===== src/rtl/baccarat_pkg.sv =====
// Shared types and card rules for the baccarat dealing datapath.
package baccarat_pkg;

  localparam int CARD_W = 4;

  // Deal sequencer states, one step per slow_clock edge.
  typedef enum logic [3:0] {
    DEAL_P1 = 4'd0,
    DEAL_D1 = 4'd1,
    DEAL_P2 = 4'd2,
    DEAL_D2 = 4'd3,
    EVAL    = 4'd4,
    DEAL_P3 = 4'd5,
    BEVAL   = 4'd6,
    DEAL_D3 = 4'd7,
    DONE    = 4'd8
  } state_t;

  // Codes 1-9 count face value; 0 and the picture/unused codes 10-15 count zero.
  function automatic logic [CARD_W-1:0] card_value(input logic [CARD_W-1:0] code);
    return ((code >= CARD_W'(1)) && (code <= CARD_W'(9))) ? code : '0;
  endfunction

  // Banker third-card tableau, given banker score and value of the player's third card.
  function automatic logic banker_draws(input logic [CARD_W-1:0] dscore,
                                        input logic [CARD_W-1:0] p3_val);
    logic draw;
    draw = 1'b0;
    case (dscore)
      CARD_W'(0), CARD_W'(1), CARD_W'(2): draw = 1'b1;
      CARD_W'(3): draw = (p3_val != CARD_W'(8));
      CARD_W'(4): draw = (p3_val >= CARD_W'(2)) && (p3_val <= CARD_W'(7));
      CARD_W'(5): draw = (p3_val >= CARD_W'(4)) && (p3_val <= CARD_W'(7));
      CARD_W'(6): draw = (p3_val >= CARD_W'(6)) && (p3_val <= CARD_W'(7));
      default:    draw = 1'b0;
    endcase
    return draw;
  endfunction

endpackage


===== src/rtl/hand_score.sv =====
// Three-card baccarat hand score: sum of card values modulo 10.
module hand_score
  import baccarat_pkg::*;
(
  input  logic [CARD_W-1:0] i_card1,
  input  logic [CARD_W-1:0] i_card2,
  input  logic [CARD_W-1:0] i_card3,
  output logic [CARD_W-1:0] o_score
);

  logic [4:0] w_sum;
  logic [4:0] w_mod;

  // Sum is at most 27, so two conditional subtractions replace a divider.
  always_comb begin
    w_sum = {1'b0, card_value(i_card1)} + {1'b0, card_value(i_card2)}
          + {1'b0, card_value(i_card3)};
    w_mod = w_sum;
    if (w_sum >= 5'd20)      w_mod = w_sum - 5'd20;
    else if (w_sum >= 5'd10) w_mod = w_sum - 5'd10;
  end

  assign o_score = w_mod[CARD_W-1:0];

endmodule


===== src/rtl/baccarat_dealer.sv =====
// Baccarat dealing engine: loads one card per edge into player/banker
// registers, applies the third-card tableau and drives the win lights.
module baccarat_dealer
  import baccarat_pkg::state_t, baccarat_pkg::DEAL_P1, baccarat_pkg::DEAL_D1,
         baccarat_pkg::DEAL_P2, baccarat_pkg::DEAL_D2, baccarat_pkg::EVAL,
         baccarat_pkg::DEAL_P3, baccarat_pkg::BEVAL, baccarat_pkg::DEAL_D3,
         baccarat_pkg::DONE, baccarat_pkg::card_value, baccarat_pkg::banker_draws;
#(
  parameter int CARD_W = 4
) (
  input  logic              slow_clock,
  input  logic              resetb,
  input  logic [CARD_W-1:0] new_card,
  output logic [CARD_W-1:0] pcard1,
  output logic [CARD_W-1:0] pcard2,
  output logic [CARD_W-1:0] pcard3,
  output logic [CARD_W-1:0] dcard1,
  output logic [CARD_W-1:0] dcard2,
  output logic [CARD_W-1:0] dcard3,
  output logic [CARD_W-1:0] pscore,
  output logic [CARD_W-1:0] dscore,
  output logic              player_win_light,
  output logic              dealer_win_light,
  output logic              done,
  output state_t            dbg_state
);

  state_t r_state;
  state_t w_next;
  logic [CARD_W-1:0] r_pcard1, r_pcard2, r_pcard3;
  logic [CARD_W-1:0] r_dcard1, r_dcard2, r_dcard3;
  logic [CARD_W-1:0] w_pscore, w_dscore;
  logic              w_natural;

  hand_score u_player (
    .i_card1 (r_pcard1),
    .i_card2 (r_pcard2),
    .i_card3 (r_pcard3),
    .o_score (w_pscore)
  );

  hand_score u_banker (
    .i_card1 (r_dcard1),
    .i_card2 (r_dcard2),
    .i_card3 (r_dcard3),
    .o_score (w_dscore)
  );

  assign w_natural = (w_pscore >= CARD_W'(8)) || (w_dscore >= CARD_W'(8));

  // State register; reset aborts any hand in progress.
  always_ff @(posedge slow_clock) begin
    if (!resetb) r_state <= DEAL_P1;
    else         r_state <= w_next;
  end

  // Next-state: fixed four-card deal, then natural/draw decisions.
  always_comb begin
    w_next = r_state;
    case (r_state)
      DEAL_P1: w_next = DEAL_D1;
      DEAL_D1: w_next = DEAL_P2;
      DEAL_P2: w_next = DEAL_D2;
      DEAL_D2: w_next = EVAL;
      EVAL: begin
        if (w_natural)                       w_next = DONE;
        else if (w_pscore <= CARD_W'(5))     w_next = DEAL_P3;
        else if (w_dscore <= CARD_W'(5))     w_next = DEAL_D3;
        else                                 w_next = DONE;
      end
      DEAL_P3: w_next = BEVAL;
      BEVAL:   w_next = banker_draws(w_dscore, card_value(r_pcard3)) ? DEAL_D3 : DONE;
      DEAL_D3: w_next = DONE;
      DONE:    w_next = DONE;
      default: w_next = DEAL_P1;
    endcase
  end

  // Card registers: each deal state captures new_card into its own slot.
  always_ff @(posedge slow_clock) begin
    if (!resetb) begin
      r_pcard1 <= '0;
      r_pcard2 <= '0;
      r_pcard3 <= '0;
      r_dcard1 <= '0;
      r_dcard2 <= '0;
      r_dcard3 <= '0;
    end else begin
      case (r_state)
        DEAL_P1: r_pcard1 <= new_card;
        DEAL_D1: r_dcard1 <= new_card;
        DEAL_P2: r_pcard2 <= new_card;
        DEAL_D2: r_dcard2 <= new_card;
        DEAL_P3: r_pcard3 <= new_card;
        DEAL_D3: r_dcard3 <= new_card;
        default: ;
      endcase
    end
  end

  assign pcard1           = r_pcard1;
  assign pcard2           = r_pcard2;
  assign pcard3           = r_pcard3;
  assign dcard1           = r_dcard1;
  assign dcard2           = r_dcard2;
  assign dcard3           = r_dcard3;
  assign pscore           = w_pscore;
  assign dscore           = w_dscore;
  assign done             = (r_state == DONE);
  assign player_win_light = done && (w_pscore >= w_dscore);
  assign dealer_win_light = done && (w_dscore >= w_pscore);
  assign dbg_state        = r_state;

endmodule


===== config.mk =====
export PLATFORM = ihp-sg13g2
export DESIGN_NAME = baccarat_dealer
export DESIGN_NICKNAME = d
export VERILOG_FILES = /design/src/rtl/baccarat_pkg.sv /design/src/rtl/hand_score.sv /design/src/rtl/baccarat_dealer.sv
export SDC_FILE = /design/constraint.sdc
export NUM_CORES = 1
export LEC_CHECK = 0
export BUFFER_PORTS_ARGS = -buffer_cell sg13g2_buf_4
export CORE_AREA = 20 20 118 121
export DETAILED_ROUTE_END_ITERATION = 7
export DIE_AREA = 0 0 138 141
export PLACE_DENSITY = 0.65
export SYNTH_ARGS = -nofsm -noshare
export SYNTH_HDL_FRONTEND = slang
export SYNTH_HIERARCHICAL = 1
export SYNTH_SLANG_ARGS = --single-unit

===== constraint.sdc =====
create_clock -name slow_clock -period 3 [get_ports slow_clock]
set_input_delay 0 -clock slow_clock [delete_from_list [all_inputs] [get_ports slow_clock]]
set_output_delay 0 -clock slow_clock [all_outputs]
set_load 0.01 [all_outputs]

===== ihp-sg13g2_excerpts/config.mk =====
# Some lines of ihp-sg13g2/config.mk
# The design's config.mk overrides what is set with ?=.
export DONT_USE_CELLS += \
sg13g2_lgcp_1 \
sg13g2_sighold \
sg13g2_slgcp_1 \
sg13g2_dfrbp_2
export CORE_MARGIN ?= 17.5
export PLACE_DENSITY ?= 0.65
export MIN_ROUTING_LAYER    ?= Metal2
export MAX_ROUTING_LAYER    ?= Metal5

===== ihp-sg13g2_excerpts/tech.lef =====
# Some lines of ihp-sg13g2/lef/sg13g2_tech.lef
LAYER Metal2
  TYPE ROUTING ;
  DIRECTION VERTICAL ;
  PITCH 0.48 ;
  WIDTH 0.20 ;
END Metal2
LAYER Metal3
  TYPE ROUTING ;
  DIRECTION HORIZONTAL ;
  PITCH 0.42 ;
  WIDTH 0.20 ;
END Metal3
LAYER Metal4
  TYPE ROUTING ;
  DIRECTION VERTICAL ;
  PITCH 0.48 ;
  WIDTH 0.20 ;
END Metal4
LAYER Metal5
  TYPE ROUTING ;
  DIRECTION HORIZONTAL ;
  PITCH 0.42 ;
  WIDTH 0.20 ;
END Metal5
# Some lines of ihp-sg13g2/lef/sg13g2_stdcell.lef
SITE CoreSite
  CLASS CORE ;
  SIZE 0.48 BY 3.78 ;
END CoreSite

===== ihp-sg13g2_excerpts/setRC.tcl =====
# Some lines of ihp-sg13g2/setRC.tcl
# Resistance in kohm and capacitance in pF, per um of wire. Final timing uses extracted values instead.
set_layer_rc -layer Metal2 -resistance 2.53519E-03 -capacitance 1.69121E-04
set_layer_rc -layer Metal3 -resistance 1.54329E-03 -capacitance 1.82832E-04
set_layer_rc -layer Metal4 -resistance 6.31424E-04 -capacitance 1.66454E-04
set_layer_rc -layer Metal5 -resistance 6.84051E-04 -capacitance 8.57431E-05
set_wire_rc -signal -resistance 2.07259E-03 -capacitance 1.73072E-04
set_wire_rc -clock -resistance 2.48603E-03 -capacitance 1.44812E-04

===== ihp-sg13g2_excerpts/cells.lib =====
/* An excerpt, not the whole library; the values are those that the flow read. It holds, for a
   selection of cell families, the type with the most total area after synthesis of run 1. Some
   cells of the worst setup path after layout of run 1 are included. Delay tables are given for some
   arcs of that path, cut to the rows and columns near its slews and loads. The other tables are
   samples, cut to their first index points. Everything else is left out. */
/* ihp-sg13g2/lib/sg13g2_stdcell_typ_1p20V_25C.lib */
library (sg13g2_stdcell_typ_1p20V_25C) {
  delay_model : table_lookup;
  capacitive_load_unit (1,pf);
  leakage_power_unit : "1pW";
  time_unit : "1ns";
  voltage_unit : "1V";
  nom_temperature : 25;
  nom_voltage : 1.2;
  operating_conditions (sg13g2_stdcell_typ_1p20V_25C) {
    process : 1;
    temperature : 25;
    voltage : 1.2;
  }
  power_lut_template (POWER_7x7ds1) {
    variable_1 : input_transition_time;
    variable_2 : total_output_net_capacitance;
  }
  lu_table_template (TIMING_DELAY_7x7ds1) {
    variable_1 : input_net_transition;
    variable_2 : total_output_net_capacitance;
  }
  power_lut_template (passive_POWER_7x1ds1) {
    variable_1 : input_transition_time;
  }
  cell (sg13g2_a21oi_1) {
    area : 9.072;
    pin (Y) {
      direction : "output";
      function : "!((A1*A2)+B1)";
      timing () {
        related_pin : "A2";
        timing_sense : negative_unate;
        timing_type : combinational;
        cell_fall (TIMING_DELAY_7x7ds1) {
          index_1 ("0.0186, 0.0966, 0.174");
          index_2 ("0.001, 0.0234");
          values ( \
            "0.0437264, 0.138243", \
            "0.0725252, 0.175583", \
            "0.0914559, 0.207923" \
          );
        }
      }
    }
    pin (A1) {
      direction : "input";
      capacitance : 0.00301392;
    }
    pin (A2) {
      direction : "input";
      capacitance : 0.00304949;
    }
    pin (B1) {
      direction : "input";
      capacitance : 0.00287829;
    }
  }
  cell (sg13g2_and2_1) {
    area : 9.072;
    cell_leakage_power : 137.61;
    pin (X) {
      direction : "output";
      function : "(A*B)";
    }
    pin (A) {
      direction : "input";
      capacitance : 0.00254256;
    }
    pin (B) {
      direction : "input";
      capacitance : 0.00253612;
    }
  }
  cell (sg13g2_dfrbpq_1) {
    area : 48.9888;
    cell_leakage_power : 510.516;
    pin (Q) {
      direction : "output";
      function : "IQ";
    }
    pin (CLK) {
      direction : "input";
      capacitance : 0.00276968;
      internal_power () {
        rise_power (passive_POWER_7x1ds1) {
          index_1 ("0.0186, 0.0966, 0.174");
          values ( \
            "0.0110468, 0.0106605, 0.0106869" \
          );
        }
      }
    }
    pin (D) {
      direction : "input";
      capacitance : 0.00141962;
    }
    pin (RESET_B) {
      direction : "input";
      capacitance : 0.00508666;
    }
    ff (IQ,IQN) {
      clear : "RESET_B'";
      clocked_on : "CLK";
      next_state : "D";
    }
  }
  cell (sg13g2_inv_1) {
    area : 5.4432;
    pin (Y) {
      direction : "output";
      function : "!(A)";
      timing () {
        related_pin : "A";
        timing_sense : negative_unate;
        timing_type : combinational;
        cell_fall (TIMING_DELAY_7x7ds1) {
          index_1 ("0.174, 0.3294");
          index_2 ("0.001, 0.0234, 0.039");
          values ( \
            "0.0504068, 0.151895, 0.196172", \
            "0.0639681, 0.20284, 0.259958" \
          );
        }
      }
    }
    pin (A) {
      direction : "input";
      capacitance : 0.00286745;
    }
  }
  cell (sg13g2_mux2_1) {
    area : 18.144;
    cell_leakage_power : 246.339;
    pin (X) {
      direction : "output";
      function : "(!S*A0)+(S*A1)";
      internal_power () {
        related_pin : "S";
        rise_power (POWER_7x7ds1) {
          index_1 ("0.0186, 0.0966, 0.174");
          index_2 ("0.001, 0.0234, 0.039");
          values ( \
            "0.00907677, 0.00945737, 0.00948487", \
            "0.00898543, 0.00934673, 0.00940513", \
            "0.00895423, 0.00924473, 0.00930633" \
          );
        }
      }
    }
    pin (A0) {
      direction : "input";
      capacitance : 0.00278055;
    }
    pin (A1) {
      direction : "input";
      capacitance : 0.00288461;
    }
    pin (S) {
      direction : "input";
      capacitance : 0.00505031;
    }
  }
  cell (sg13g2_nand2_1) {
    area : 7.2576;
    pin (Y) {
      direction : "output";
      function : "!(A*B)";
      timing () {
        related_pin : "B";
        timing_sense : negative_unate;
        timing_type : combinational;
        cell_fall (TIMING_DELAY_7x7ds1) {
          index_1 ("0.0186, 0.0966, 0.174");
          index_2 ("0.001, 0.0234");
          values ( \
            "0.0350609, 0.128175", \
            "0.0596944, 0.16506", \
            "0.0739712, 0.196359" \
          );
        }
      }
    }
    pin (A) {
      direction : "input";
      capacitance : 0.00288593;
    }
    pin (B) {
      direction : "input";
      capacitance : 0.00297812;
    }
  }
  cell (sg13g2_o21ai_1) {
    area : 9.072;
    cell_leakage_power : 126.64;
    pin (Y) {
      direction : "output";
      function : "!((A1+A2)*B1)";
    }
    pin (A1) {
      direction : "input";
      capacitance : 0.00337155;
    }
    pin (A2) {
      direction : "input";
      capacitance : 0.0033406;
    }
    pin (B1) {
      direction : "input";
      capacitance : 0.00320963;
    }
  }
  cell (sg13g2_xnor2_1) {
    area : 14.5152;
    cell_leakage_power : 194.767;
    pin (Y) {
      direction : "output";
      function : "!(A^B)";
      timing () {
        related_pin : "B";
        timing_sense : non_unate;
        timing_type : combinational;
        cell_rise (TIMING_DELAY_7x7ds1) {
          index_1 ("0.0186, 0.0966, 0.174");
          index_2 ("0.001, 0.0234, 0.039");
          values ( \
            "0.04714, 0.18021, 0.270233", \
            "0.0754391, 0.216223, 0.306536", \
            "0.0931871, 0.250497, 0.341779" \
          );
        }
      }
    }
    pin (A) {
      direction : "input";
      capacitance : 0.00562179;
    }
    pin (B) {
      direction : "input";
      capacitance : 0.00508831;
    }
  }
}

After elaboration in Yosys (flattened, before gate mapping)
Cells that the tools add are included.

word-level totals
  output and inout port bits = 39
  bits of input ports = 6
  word-level logic and storage cells = 89
  flip-flop bits (word level) = 28

cells by class
  add/sub/neg operators = 8
  reduce and logical (&&, ||, !) cells = 16
  $lt $le $gt $ge = 26
  equal/unequal tests = 15
  mux-type cells = 17

operators by type and width
  kind                                                                                  count
  4-bit two-way mux                                                                     14
  4-bit one-hot mux with 8 select lines                                                 1
  4-bit by 3-bit equality test with 1-bit output (second input constant)                7
  4-bit by 1-bit greater-or-equal comparator with 1-bit output (second input constant)  6
  4-bit less-or-equal comparator (second input constant)                                6
  4-bit by 2-bit equality test with 1-bit output (second input constant)                4
  4-bit by 3-bit less-or-equal comparator with 1-bit output (second input constant)     3
  1-bit logical AND                                                                     11
  4-bit by 4-bit adder with 5-bit output                                                2
  5-bit by 4-bit adder with 5-bit output                                                2
  5-bit by 4-bit greater-or-equal comparator with 1-bit output (second input constant)  2
  5-bit greater-or-equal comparator (second input constant)                             2
  4-bit by 1-bit equality test with 1-bit output (second input constant)                2
  4-bit by 3-bit greater-or-equal comparator with 1-bit output (second input constant)  2
  4-bit greater-or-equal comparator                                                     2
  4-bit greater-or-equal comparator (second input constant)                             2
  4-bit logical NOT                                                                     2
  4-bit by 3-bit subtractor with 4-bit output (second input constant)                   2
  4-bit subtractor (second input constant)                                              2
  1-bit one-hot mux with 5 select lines                                                 1
  4-bit equality test (second input constant)                                           1
  4-bit by 2-bit greater-or-equal comparator with 1-bit output (second input constant)  1
  4-bit != test (second input constant)                                                 1
  3-bit OR reduction                                                                    1
  3 further kinds                                                                       3

Longest topological paths before layout
Gate-level depths: netlist of run 1.

  word-level depth = 14
  depth in mapped cells = 13
  gate-level depth less buffers = 13

Modules after synthesis
The synthesis of run 1 kept the hierarchy.

by module, submodules not included
  module           seq. area each (um^2)  times used  cells each  area an instance (um^2)
  baccarat_dealer  1371.7                 1           154         2728.9
  hand_score       0.0                    2           70          740.2

Worst setup path after synthesis of run 1
OpenSTA, ideal clock, no wires.

  kind = reg2reg
  from = register r_dcard1[3], in the netlist dcard1[3]
  to = register r_state[2], in the netlist dbg_state[2]
  path buffers = 0
  required time = 2872 ps
  path slack = 1012 ps
  period minus slack after synthesis = 1988 ps
  stages on the path, launching flop included = 14
  arrival = 1860 ps
  cells stage by stage = dfrbpq_1 -> nand2b_2 -> xnor2_1 -> xor2_1 -> a21oi_1 -> a21o_2 -> xor2_1 -> a221oi_1 -> a22oi_1 -> nand2b_1 -> nand4_1 -> a221oi_1 -> nand2_1 -> o21ai_1

between the ends
  word-level cells in the longest chain between the ends = 14

ends and longest elaborated chain
  element                                                                                                         RTL line               text
  start, declared                                                                                                 baccarat_dealer.sv:31  logic [CARD_W-1:0] r_dcard1, r_dcard2, r_dcard3;
  start signal, assigned                                                                                          baccarat_dealer.sv:91  DEAL_D1: r_dcard1 <= new_card;
  4-bit by 1-bit greater-or-equal comparator with 1-bit output or 4-bit less-or-equal comparator (tied branches)  baccarat_pkg.sv:21     return ((code >= CARD_W'(1)) && (code <= CARD_W'(9))) ? code : '0;
  1-bit logical AND                                                                                               baccarat_pkg.sv:21
  4-bit two-way mux *                                                                                             baccarat_pkg.sv:21
  4-bit by 4-bit adder with 5-bit output *                                                                        hand_score.sv:16       w_sum = {1'b0, card_value(i_card1)} + {1'b0, card_value(i_card2)}
  5-bit by 4-bit adder with 5-bit output *                                                                        hand_score.sv:17       + {1'b0, card_value(i_card3)};
  4-bit subtractor or 5-bit by 4-bit greater-or-equal comparator with 1-bit output (tied branches)                hand_score.sv:20       else if (w_sum >= 5'd10) w_mod = w_sum - 5'd10;
  4-bit two-way mux                                                                                               hand_score.sv:20
  4-bit two-way mux *                                                                                             hand_score.sv:19       if (w_sum >= 5'd20) w_mod = w_sum - 5'd20;
  net dscore[1]                                                                                                   baccarat_dealer.sv:21  output logic [CARD_W-1:0] dscore,
  4-bit by 1-bit equality test with 1-bit output, or another cell as far along                                    baccarat_pkg.sv:29     case (dscore)
  3-bit OR reduction                                                                                              baccarat_pkg.sv:29
  1-bit one-hot mux with 5 select lines                                                                           baccarat_pkg.sv:29
  1-bit two-way mux                                                                                               baccarat_dealer.sv:60  case (r_state)
  4-bit two-way mux                                                                                               baccarat_dealer.sv:72  BEVAL: w_next = banker_draws(w_dscore, card_value(r_pcard3)) ? DEAL_D3 : DONE;
  4-bit one-hot mux with 8 select lines *                                                                         baccarat_dealer.sv:60
  end signal, assigned                                                                                            baccarat_dealer.sv:54  else r_state <= w_next;
  end, declared                                                                                                   baccarat_dealer.sv:28  state_t r_state;

Mark *: on every way through the listed nets, which the timed path passes. The rest lies on a longest branch. The select of a mux whose other input is x is not followed.
A chain may end at the register's enable or synchronous reset.

Final worst setup path of run 1
  from = register r_dcard3[2], in the netlist dcard3[2]
  to = output port player_win_light

between the ends
  word-level cells in the longest chain between the ends = 9

ends and longest elaborated chain
  element                                                                                                         RTL line                text
  start, declared                                                                                                 baccarat_dealer.sv:31
  start signal, assigned                                                                                          baccarat_dealer.sv:95   DEAL_D3: r_dcard3 <= new_card;
  4-bit by 1-bit greater-or-equal comparator with 1-bit output or 4-bit less-or-equal comparator (tied branches)  baccarat_pkg.sv:21
  1-bit logical AND                                                                                               baccarat_pkg.sv:21
  4-bit two-way mux *                                                                                             baccarat_pkg.sv:21
  5-bit by 4-bit adder with 5-bit output *                                                                        hand_score.sv:17
  4-bit subtractor or 5-bit by 4-bit greater-or-equal comparator with 1-bit output (tied branches)                hand_score.sv:20
  4-bit two-way mux                                                                                               hand_score.sv:20
  4-bit two-way mux *                                                                                             hand_score.sv:19
  4-bit greater-or-equal comparator *                                                                             baccarat_dealer.sv:110  assign player_win_light = done && (w_pscore >= w_dscore);
  1-bit logical AND *                                                                                             baccarat_dealer.sv:110
  end, declared                                                                                                   baccarat_dealer.sv:22   output logic player_win_light,

Every way passes the cells marked *; elsewhere a longest branch is shown, timed or not.

The excerpt's cells in the synthesized netlist of run 1
instances and area
  cell              count  total area (um^2)
  dfrbpq_1          28     1371.7
  mux2_1            24     435.5
  xnor2_1           22     319.3
  and2_1            31     281.2
  o21ai_1           26     235.9
  a21oi_1           22     199.6
  nand2_1           22     159.7
  inv_1             13     70.8
  other types (24)  106    1135.7
  total             294    4209.3

Cell delays on the worst setup path of the routed design of run 1
With extracted wires. A load is pins plus wire; the timer also models wire resistance, so a delay can differ from the table's value at that load.

start of the path
  kind = reg2out
  clock arrival at the launching flip-flop = 0.1925 ns

arc by arc
  cell      timing arc  edge in and out  input wire delay (ns)  input slew (ns)  load capacitance (pF)  arc delay (ns)  output arrival (ns)
  dfrbpq_1  CLK->Q      rise->fall       0.0000                 0.0477           0.0291                 0.2357          0.4282
  nor2_1    A->Y        fall->rise       0.0003                 0.0948           0.0035                 0.0805          0.5090
  nand2_1   B->Y        rise->fall       0.0000                 0.0610           0.0142                 0.1072          0.6162
  xnor2_1   B->Y        fall->fall       0.0002                 0.1070           0.0058                 0.1267          0.7432
  xnor2_1   B->Y        fall->fall       0.0000                 0.0564           0.0061                 0.1087          0.8519
  xnor2_1   B->Y        fall->rise       0.0000                 0.0627           0.0284                 0.2294          1.0813
  xor2_1    B->X        rise->rise       0.0003                 0.2613           0.0163                 0.2344          1.3160
  a221oi_1  A2->Y       rise->fall       0.0002                 0.1728           0.0058                 0.1359          1.4521
  a22oi_1   A2->Y       fall->rise       0.0001                 0.1004           0.0318                 0.2755          1.7276
  inv_1     A->Y        rise->fall       0.0005                 0.2923           0.0139                 0.1356          1.8637
  o21ai_1   A1->Y       fall->rise       0.0000                 0.0993           0.0040                 0.1176          1.9814
  a21oi_1   A2->Y       rise->fall       0.0000                 0.0814           0.0098                 0.1068          2.0882
  o21ai_1   A1->Y       fall->rise       0.0001                 0.0782           0.0036                 0.1072          2.1956
  a21oi_1   A2->Y       rise->fall       0.0000                 0.0752           0.0044                 0.0801          2.2757
  buf_4     A->X        fall->fall       0.0000                 0.0555           0.0134                 0.0888          2.3645

end of the path
  arrival = 2.3647 ns
  required time = 3.0000 ns
  path slack = 0.6353 ns

==> impl_metrics.csv, run 1 <==
group,metric,value,unit
grt,antenna_found_initial,0,
floorplanning,die_x,138,um
pwr,power.leakage,299.2,nW
grt,grt_pass1_vias,2179,
worst_setup_path,startpoint,"dcard3[2]",
pwr,p_int,0.7590,mW
pwr,p_seq_share,54.1,%
timing,finClkSkew,0.004552,ns
synth,synth_area,4209,sq um
worst_setup_path,worstReg2RegStart,"dcard3[2]",
pwr,power_per_cell_area,202.3,nW/um^2
synth,ys_warn_count,5,
clocking,cts_tree,"built",
timing,drv_fanout,0,
synth,yosysSeqAreaShare,32.59,%
grt,grt_overflow_total,0,
worst_setup_path,cp_data_arrival_time,2.36,ns
final_layout,num_antenna_cells,0,
clocking,holdBufCountCts,1,
final_layout,mostFrequentLayoutCells,"49 x buf_4, 31 x and2_1, 28 x dfrbpq_1, 28 x tiehi, 26 x o21ai_1",
floorplanning,tap_cells,0,
worst_setup_path,path_max_fanout,7,
floorplanning,start_util,43.96,%
final_layout,area_growth,21.59,%
synth,syn-mean-instance-area,14.32,sq um
timing,slew_headroom,86.42,%
hold_path,min_from,"new_card[0]",
detailed_routing,wl,8056,um
synth,synthFlopType,"dfrbpq_1",
detailed_routing,drt-initial-drc-count,119,
final_layout,fin_nets,379,
detailed_routing,vias,2072,
timing,period_minus_slack,2.365,ns
placed_design,dpl.hpwl,6686,um
placed_design,port_buffers,44,
worst_setup_path,cp.required,3.00,ns
pwr,power_switching,0.2762,mW
pwr,switching_share,26.67,%
placed_design,dp.cells,365,
timing,tightestPinTransition,0.3405,ns
timing,setup_viol,0,
floorplanning,die_y,141,um
synth,ys_seq_elements,28,
detailed_routing,drt_pass1_iterations,4,
timing,rsz0062_at_grt,"false",
grt,grt_pass1_wl,13030,um
flow_run,max-cap-violations,0,
detailed_routing,drc,0,
clocking,cts_buffer_depth,2,
clocking,clk_pin_slew,0.05,ns
floorplanning,fp.coreArea,9576,sq um
grt,track_usage,5.796,%
clocking,cts_buffers,5,
status,status,"completed",
hold_path,holdCritPathClass,"in -> reg",
pwr,peakVddDrop,1.646,mV
worst_setup_path,critPathCaptureType,"output port",
clocking,post_cts_resized,0,
final_layout,drive_gt1_share,20.75,%
detailed_routing,wire_per_inst,21.71,um
synth,yosysUniqueCellTypes,32,
placed_design,gp_congestion,0.5364,
pwr,p_clk_share,13.4,%
synth,synthCells,294,
grt,grt_max_degree,9,
timing,fin_crit_sh,78.82,%
timing,final_max_slew_viol_count,0,
final_layout,layout_commonest_cell,"buf_4",
pwr,combPwrFrac,32.5,%
floorplanning,num_rows,26,
floorplanning,die-area,19460,sq um
clocking,cts_max_level,2,
detailed_routing,ant_nets,0,
worst_setup_path,crit_type,"reg -> out",
timing,finalHoldViolations,0,
floorplanning,io_pins,45,
timing,fin_tns_setup,0,ns
detailed_routing,vias_per_cell,5.585,
timing,max_freq,422.9,MHz
clocking,post-cts-setup-buffers,0,
clocking,clockRootBuffer,"buf_4",
clocking,cts.sinks,28,
worst_setup_path,cp-start-kind,"register",
clocking,clock_latency,0.20,ns
final_layout,fin_cells,371,
==> critical path, stage by stage (launching register included) <==
cell,delay (ns)
dfrbpq_1,0.24
nor2_1,0.08
nand2_1,0.11
xnor2_1,0.13
xnor2_1,0.11
xnor2_1,0.23
xor2_1,0.23
a221oi_1,0.14
a22oi_1,0.28
inv_1,0.14
o21ai_1,0.12
a21oi_1,0.11
o21ai_1,0.11
a21oi_1,0.08
buf_4,0.09
==> registers in the layout, summed over array words and instances (netlist names) <==
signal / cells
pcard3: 4
dcard3: 4
dcard2: 4
dcard1: 4
dbg_state: 4
pcard2: 4
pcard1: 4
==> final timing paths <==
kind	slack (ns)	endpoint	cells past startpoint
worst max-delay path	0.64	player_win_light	14
worst min-delay path	0.09	pcard2[0]	3
worst max register to register	0.70	dbg_state[1]	13
worst min register to register	0.43	dcard2[0]	2
==> cell usage after synthesis (all sizes together) (3+ instances only) <==
| library cell | instances | area (sq um) |
|---|---|---|
| a221oi | 3 | 43.55 |
| buf | 4 | 43.55 |
| a21o | 9 | 117.9 |
| mux2 | 24 | 435.5 |
| nor2 | 25 | 206.8 |
| a22oi | 4 | 43.39 |
| o21ai | 26 | 235.9 |
| xor2 | 8 | 116.1 |
| a21oi | 24 | 228.6 |
| nor2b | 6 | 58.06 |
| and2 | 31 | 281.2 |
| dfrbpq | 28 | 1372 |
| nor3 | 8 | 72.58 |
| xnor2 | 22 | 319.3 |
| nand2b | 15 | 179.6 |
| nand2 | 29 | 235.9 |
| nand3 | 5 | 45.36 |
| inv | 14 | 78.02 |
| nand4 | 4 | 43.55 |
==> cells by family after synthesis <==
logic type | synth area share (%)
compound gates | 15.90
xor+xnor | 10.35
buf+inv | 2.888
flops | 32.59
mux | 10.35
other cells | 0.1724
simple gates | 27.76
==> per-layer routing <==
layer   wire length (um)  vias to the layer above  track usage (%)
Metal5                 0                        -                0
Metal4                97                        0                0
Metal3              3510                       19            9.094
Metal2              4448                      901            14.85
Metal1                 -                     1152                -
==> layout make-up <==
class	instances	area [sq um]
Inverter	14	78.02
Tie cell	28	203.2
Clock buffer	5	72.58
Sequential cell	28	1372
Multi-Input combinational cell	247	2709
Fill cell	590	4458
Timing Repair Buffer	49	684.0
==> power groups by stage <==
stage / sequential, mW / clock, mW / combinational, mW
finish: 0.560 / 0.138 / 0.337
global route: 0.563 / 0.152 / 0.372
CTS: 0.561 / 0.141 / 0.340
detailed placement: 0.568 / 0 / 0.337
global placement: 0.567 / 0 / 0.336
floorplan: 0.566 / 0 / 0.227
==> through the flow <==
step / utilization (%) / area (sq um) / setup slack [ns] / power [mW] / hold WS (ns)
final: 53.45 / 5118 / 0.6353 / 1.035 / 0.08638
after global routing: 53.45 / 5118 / 0.3583 / 1.087 / 0.08223
after CTS: 53.45 / 5118 / 0.6025 / 1.041 / 0.08585
after detailed placement: 52.52 / 5030 / 0.7109 / 0.9051 / 0.1844
after global placement: 52.52 / 5030 / 0.7292 / 0.9033 / 0.1817
after floorplan: - / 4405 / 1.012 / 0.7932 / 0.1691
Power figures use the tool's default switching activity.
==> run 2, diff against run 1 <==
clock period = 2.3 ns   (was 3 ns; I/O delays follow)
==> impl_metrics.csv, run 2 (same netlist as run 1, synthesis figures left out) <==
group,metric,value,unit
final_layout,drive_gt1_share,24.44,%
floorplanning,die-area,19460,sq um
clocking,clockRootBuffer,"buf_4",
clocking,cts_buffers,5,
final_layout,fin_nets,413,
clocking,cts_buffer_depth,2,
floorplanning,fp.coreArea,9576,sq um
pwr,p_clk_share,12.8,%
worst_setup_path,cpLargestDelayFamily,"compound AO/OA/AOI/OAI gates",
detailed_routing,ant_nets,0,
timing,setup_viol,0,
grt,grt_pass1_wl,13650,um
detailed_routing,drt-initial-drc-count,80,
timing,fin_tns_setup,0,ns
floorplanning,die_x,138,um
detailed_routing,vias,2225,
pwr,p_seq_share,52.2,%
timing,finClkSkew,0.001387,ns
timing,tightestPinTransition,0.2182,ns
worst_setup_path,max_stage_delay,0.23,ns
worst_setup_path,critPathCaptureType,"output port",
floorplanning,start_util,43.96,%
timing,slew_headroom,91.30,%
worst_setup_path,path_max_fanout,8,
floorplanning,die_y,141,um
clocking,cts.sinks,28,
detailed_routing,wire_per_inst,21.46,um
clocking,clk_pin_slew,0.05,ns
clocking,cts_tree,"built",
worst_setup_path,worstPathCellList,"nand2b_2 > xnor2_1 > xnor2_1 > buf_1 > nor2_1 > a21o_2 > xor2_1 > a221oi_1 > a22oi_1 > buf_2 > o21ai_1 > a21oi_1 > o21ai_1 > a21oi_1 > buf_4",
status,status,"completed",
detailed_routing,drt_pass1_iterations,4,
placed_design,dpl.hpwl,6807,um
pwr,peakVddDrop,2.602,mV
grt,grt_overflow_total,0,
hold_path,holdCritPathClass,"in -> reg",
timing,fin_crit_sh,95.24,%
detailed_routing,drc,0,
detailed_routing,wl,8691,um
pwr,power_per_cell_area,258.8,nW/um^2
final_layout,layout_commonest_cell,"buf_4",
pwr,p_int,1.023,mW
timing,period_minus_slack,2.190,ns
pwr,combPwrFrac,35.0,%
grt,track_usage,6.046,%
final_layout,area_growth,28.84,%
final_layout,fillCellCount,567,
pwr,power_switching,0.3806,mW
worst_setup_path,cp-start-kind,"register",
grt,antenna_found_initial,0,
worst_setup_path,cp_data_arrival_time,2.19,ns
grt,grt_pass1_vias,2201,
detailed_routing,vias_per_cell,5.494,
timing,finalHoldViolations,0,
final_layout,fin_util,56.63,%
hold_path,worstHoldPathCells,3,
flow_run,max-cap-violations,0,
timing,rsz0062_at_grt,"true",
clocking,cts_max_level,2,
pwr,switching_share,27.11,%
placed_design,gp_congestion,0.5252,
clocking,clock_latency,0.19,ns
grt,grt_max_degree,9,
worst_setup_path,r2r_cells,15,
floorplanning,num_rows,26,
worst_setup_path,cp.buffers_inverters,3,
timing,max_freq,456.5,MHz
placed_design,port_buffers,44,
worst_setup_path,crit_slowest_cell,"dfrbpq_2",
final_layout,mostFrequentLayoutCells,"49 x buf_4, 35 x buf_1, 31 x and2_1",
floorplanning,io_pins,45,
worst_setup_path,cp.required,2.30,ns
final_layout,num_antenna_cells,0,
worst_setup_path,worstSetupPathDepth,15,
floorplanning,tap_cells,0,
timing,final_max_slew_viol_count,0,
timing,drv_fanout,0,
worst_setup_path,crit_type,"reg -> out",
pwr,power.leakage,287.7,nW
run 2: final timing paths:
path	end	slack (ns)	from
max	player_win_light	0.11	pcard3[3]
min	dcard2[0]	0.09	new_card[0]
max reg2reg	dbg_state[3]	0.15	dcard1[1]
min reg2reg	dbg_state[1]	0.41	dbg_state[1]
run 2: worst register-to-register path: cells and delay by family, from the launching register on:
kind	cells	stage delay, ns
buffers and inverters	3	0.36
AO/OA/AOI/OAI	10	1.25
XOR/XNOR	1	0.15
AND/OR/NAND/NOR	1	0.05
flip-flops	1	0.22
run 2: area by class of cell:
| cell class | instances | area, sq um | share of cell area [%] |
|---|---|---|---|
| multi-input combinational | 247 | 2738 | 50.49 |
| timing repair buffer | 83 | 936.2 | 17.26 |
| clock buffer | 5 | 72.58 | 1.338 |
| tie | 28 | 203.2 | 3.747 |
| inverter | 14 | 79.83 | 1.472 |
| sequential | 28 | 1393 | 25.69 |
run 2: metal layers:
metal   wire [um]  share of wire (%)  global-route usage, %
Metal5          0                  0                      0
Metal2       4910                 56                  15.72
Metal3       3682                 42                  9.327
Metal4         97                1.1                      0
run 2: what timing repair did:
action	4_1_cts	5_1_grt
pin swaps	1	30
gates resized for setup	0	21
endpoints found under the setup margin	1	6
setup buffers	4	27
hold buffers	1	0
endpoints found under the hold margin	5	0
run 2: power by group through the flow:
| stage | sequential [mW] | clock (mW) | combinational, mW |
|---|---|---|---|
| finish | 0.733 | 0.180 | 0.491 |
| global route | 0.737 | 0.202 | 0.537 |
| CTS | 0.731 | 0.185 | 0.458 |
| detailed placement | 0.741 | 0 | 0.448 |
| global placement | 0.740 | 0 | 0.444 |
| floorplan | 0.738 | 0 | 0.297 |
run 2: metrics by stage:
stage	hold slack [ns]	area, sq um	setup WS (ns)	cells	power (mW)
final	0.09379	5423	0.1095	405	1.404
after global routing	0.08136	5423	-0.05997	405	1.477
after CTS	0.08653	5169	0.01044	378	1.373
after detailed placement	0.1766	5051	0.1000	368	1.189
after global placement	0.1784	5051	0.1668	368	1.185
after floorplan	0.1691	4405	0.3118	321	1.035
==> run 3, diff against run 2 <==
CORE_AREA = 20 20 124 127   (was 20 20 118 121)
DIE_AREA = 0 0 144 147   (was 0 0 138 141)
PLACE_DENSITY = default   (was 0.65)
==> impl_metrics.csv, run 3 (same netlist as run 1, synthesis figures left out) <==
group,metric,value,unit
status,status,"completed",
final_layout,area_growth,29.70,%
final_layout,num_antenna_cells,0,
worst_setup_path,cp.required,2.30,ns
grt,use_metal4,0,%
clocking,clock_latency,0.20,ns
floorplanning,die-area,21170,sq um
clocking,cts_tree,"built",
timing,worst_slack,0.1307,ns
worst_setup_path,cp-start-kind,"register",
grt,grt_overflow_total,0,
timing,period_minus_slack,2.169,ns
worst_setup_path,worstReg2RegStart,"dcard1[2]",
grt,top_usage_layer,"Metal2",
final_layout,mostFrequentLayoutCells,"49 x buf_4, 43 x buf_1, 31 x and2_1",
worst_setup_path,worstSetupPathDepth,15,
placed_design,port_buffers,44,
detailed_routing,vias_per_cell,5.417,
worst_setup_path,crit_slowest_cell,"dfrbpq_2",
detailed_routing,wl,8895,um
pwr,peakVddDrop,2.627,mV
clocking,cts_buffers,5,
clocking,clockRootBuffer,"buf_4",
timing,slew_headroom,91.15,%
placed_design,gp_congestion,0.5101,
floorplanning,die_x,144,um
detailed_routing,drt_pass1_iterations,4,
detailed_routing,ant_nets,0,
worst_setup_path,cp.buffers_inverters,4,
worst_setup_path,crit_type,"reg -> out",
timing,setup_viol,0,
floorplanning,num_rows,27,
timing,final_max_slew_viol_count,0,
hold_path,worstHoldPathCells,3,
worst_setup_path,crit_top_cell,"o21ai_1",
placed_design,place_area,5059,sq um
grt,track_usage,5.467,%
detailed_routing,wire_per_inst,21.59,um
grt,grt_pass1_vias,2179,
detailed_routing,vias,2232,
grt,grt_pass1_wl,13350,um
detailed_routing,wl_metal2,4950,um
floorplanning,die_y,147,um
worst_setup_path,path_max_fanout,6,
timing,finalHoldViolations,0,
clocking,cts.sinks,28,
final_layout,fin_nets,420,
grt,antenna_found_initial,0,
worst_setup_path,cp_data_arrival_time,2.17,ns
clocking,clk_pin_slew,0.05,ns
clocking,cts_buffer_depth,2,
floorplanning,io_pins,45,
timing,finClkSkew,0.003706,ns
grt,grt_max_degree,9,
detailed_routing,drt-initial-drc-count,130,
timing,fin_crit_sh,94.32,%
detailed_routing,metal3WireLength,3696,um
flow_run,max-cap-violations,0,
final_layout,drive_gt1_share,24.03,%
final_layout,layout_commonest_cell,"buf_4",
pwr,power_per_cell_area,257.3,nW/um^2
placed_design,dpl.hpwl,6940,um
timing,tightestPinTransition,0.2219,ns
floorplanning,tap_cells,0,
hold_path,holdCritPathClass,"in -> reg",
worst_setup_path,r2r_cells,14,
worst_setup_path,cpLargestDelayFamily,"compound AO/OA/AOI/OAI gates",
floorplanning,fp.coreArea,10580,sq um
worst_setup_path,worstPathCellList,"o21ai_1 > nand4_1 > a21oi_2 > a21o_2 > xor2_1 > buf_1 > a21oi_1 > a22oi_1 > buf_1 > inv_2 > o21ai_1 > a21oi_2 > o21ai_1 > a21oi_1 > buf_4",
grt,gr-usage-metal3,8.314,%
worst_setup_path,critPathCaptureType,"output port",
worst_setup_path,startpoint,"dcard1[2]",
pwr,power.leakage,347.6,nW
clocking,cts_max_level,2,
placed_design,dp_slack,0.02231,ns
detailed_routing,drc,0,
floorplanning,start_util,39.78,%
timing,drv_fanout,0,
worst_setup_path,max_stage_delay,0.22,ns
detailed_routing,wl_metal4,248,um
timing,max_freq,461.0,MHz
final_layout,final_area,5460,sq um
grt,gr-usage-metal2,14.37,%
hold_path,min_from,"resetb",
[run 3: what timing repair did]
action | 4_1_cts | 5_1_grt
hold buffers | 0 | 0
resized for setup | 0 | 20
pin swaps | 1 | 27
endpoints found under the setup margin | 3 | 6
setup buffers | 2 | 36
[run 3: per-layer routing]
layer	part of all wire [%]	up-vias
Metal5	0	-
Metal4	2.8	0
Metal3	42	43
Metal2	56	961
Metal1	-	1228
[run 3: worst min-delay path, delay by kind of cell]
kind                   cells  cell delay (ns)
buffers and inverters      1             0.07
AOI/OAI and AO/OA          1             0.07
and+or+nand+nor            1             0.06
[run 3: worst paths after layout]
check / end / slack [ns]
max: player_win_light / 0.13
min: dbg_state[2] / 0.03
max reg2reg: dbg_state[3] / 0.16
min reg2reg: dcard2[2] / 0.42
[run 3: layout make-up]
class                           count  area, sq um
Clock buffer                        5        72.58
Fill cell                         633         5122
Inverter                           14        79.83
Multi-Input combinational cell    247         2731
Sequential cell                    28         1395
Tie cell                           28        203.2
Timing Repair Buffer               90        978.0
[run 3: report_power, final]
group	internal [mW]	total [mW]	switching, mW
clock	0.0805	0.180	0.0991
sequential	0.703	0.734	0.0308
combinational	0.241	0.492	0.250
[run 3: stage by stage]
stage | setup TNS [ns] | std cells | power (mW) | hold WS (ns) | util [%]
3_5_place_dp | 0 | 369 | 1.189 | 0.2400 | 47.81
3_3_place_gp | 0 | 369 | 1.185 | 0.2361 | 47.81
6_report | 0 | 412 | 1.405 | 0.03158 | 51.59
5_1_grt | -0.2184 | 412 | 1.482 | 0.03516 | 51.59
4_1_cts | 0 | 376 | 1.373 | 0.02961 | 48.65
2_1_floorplan | 0 | 321 | 1.035 | 0.1691 | -
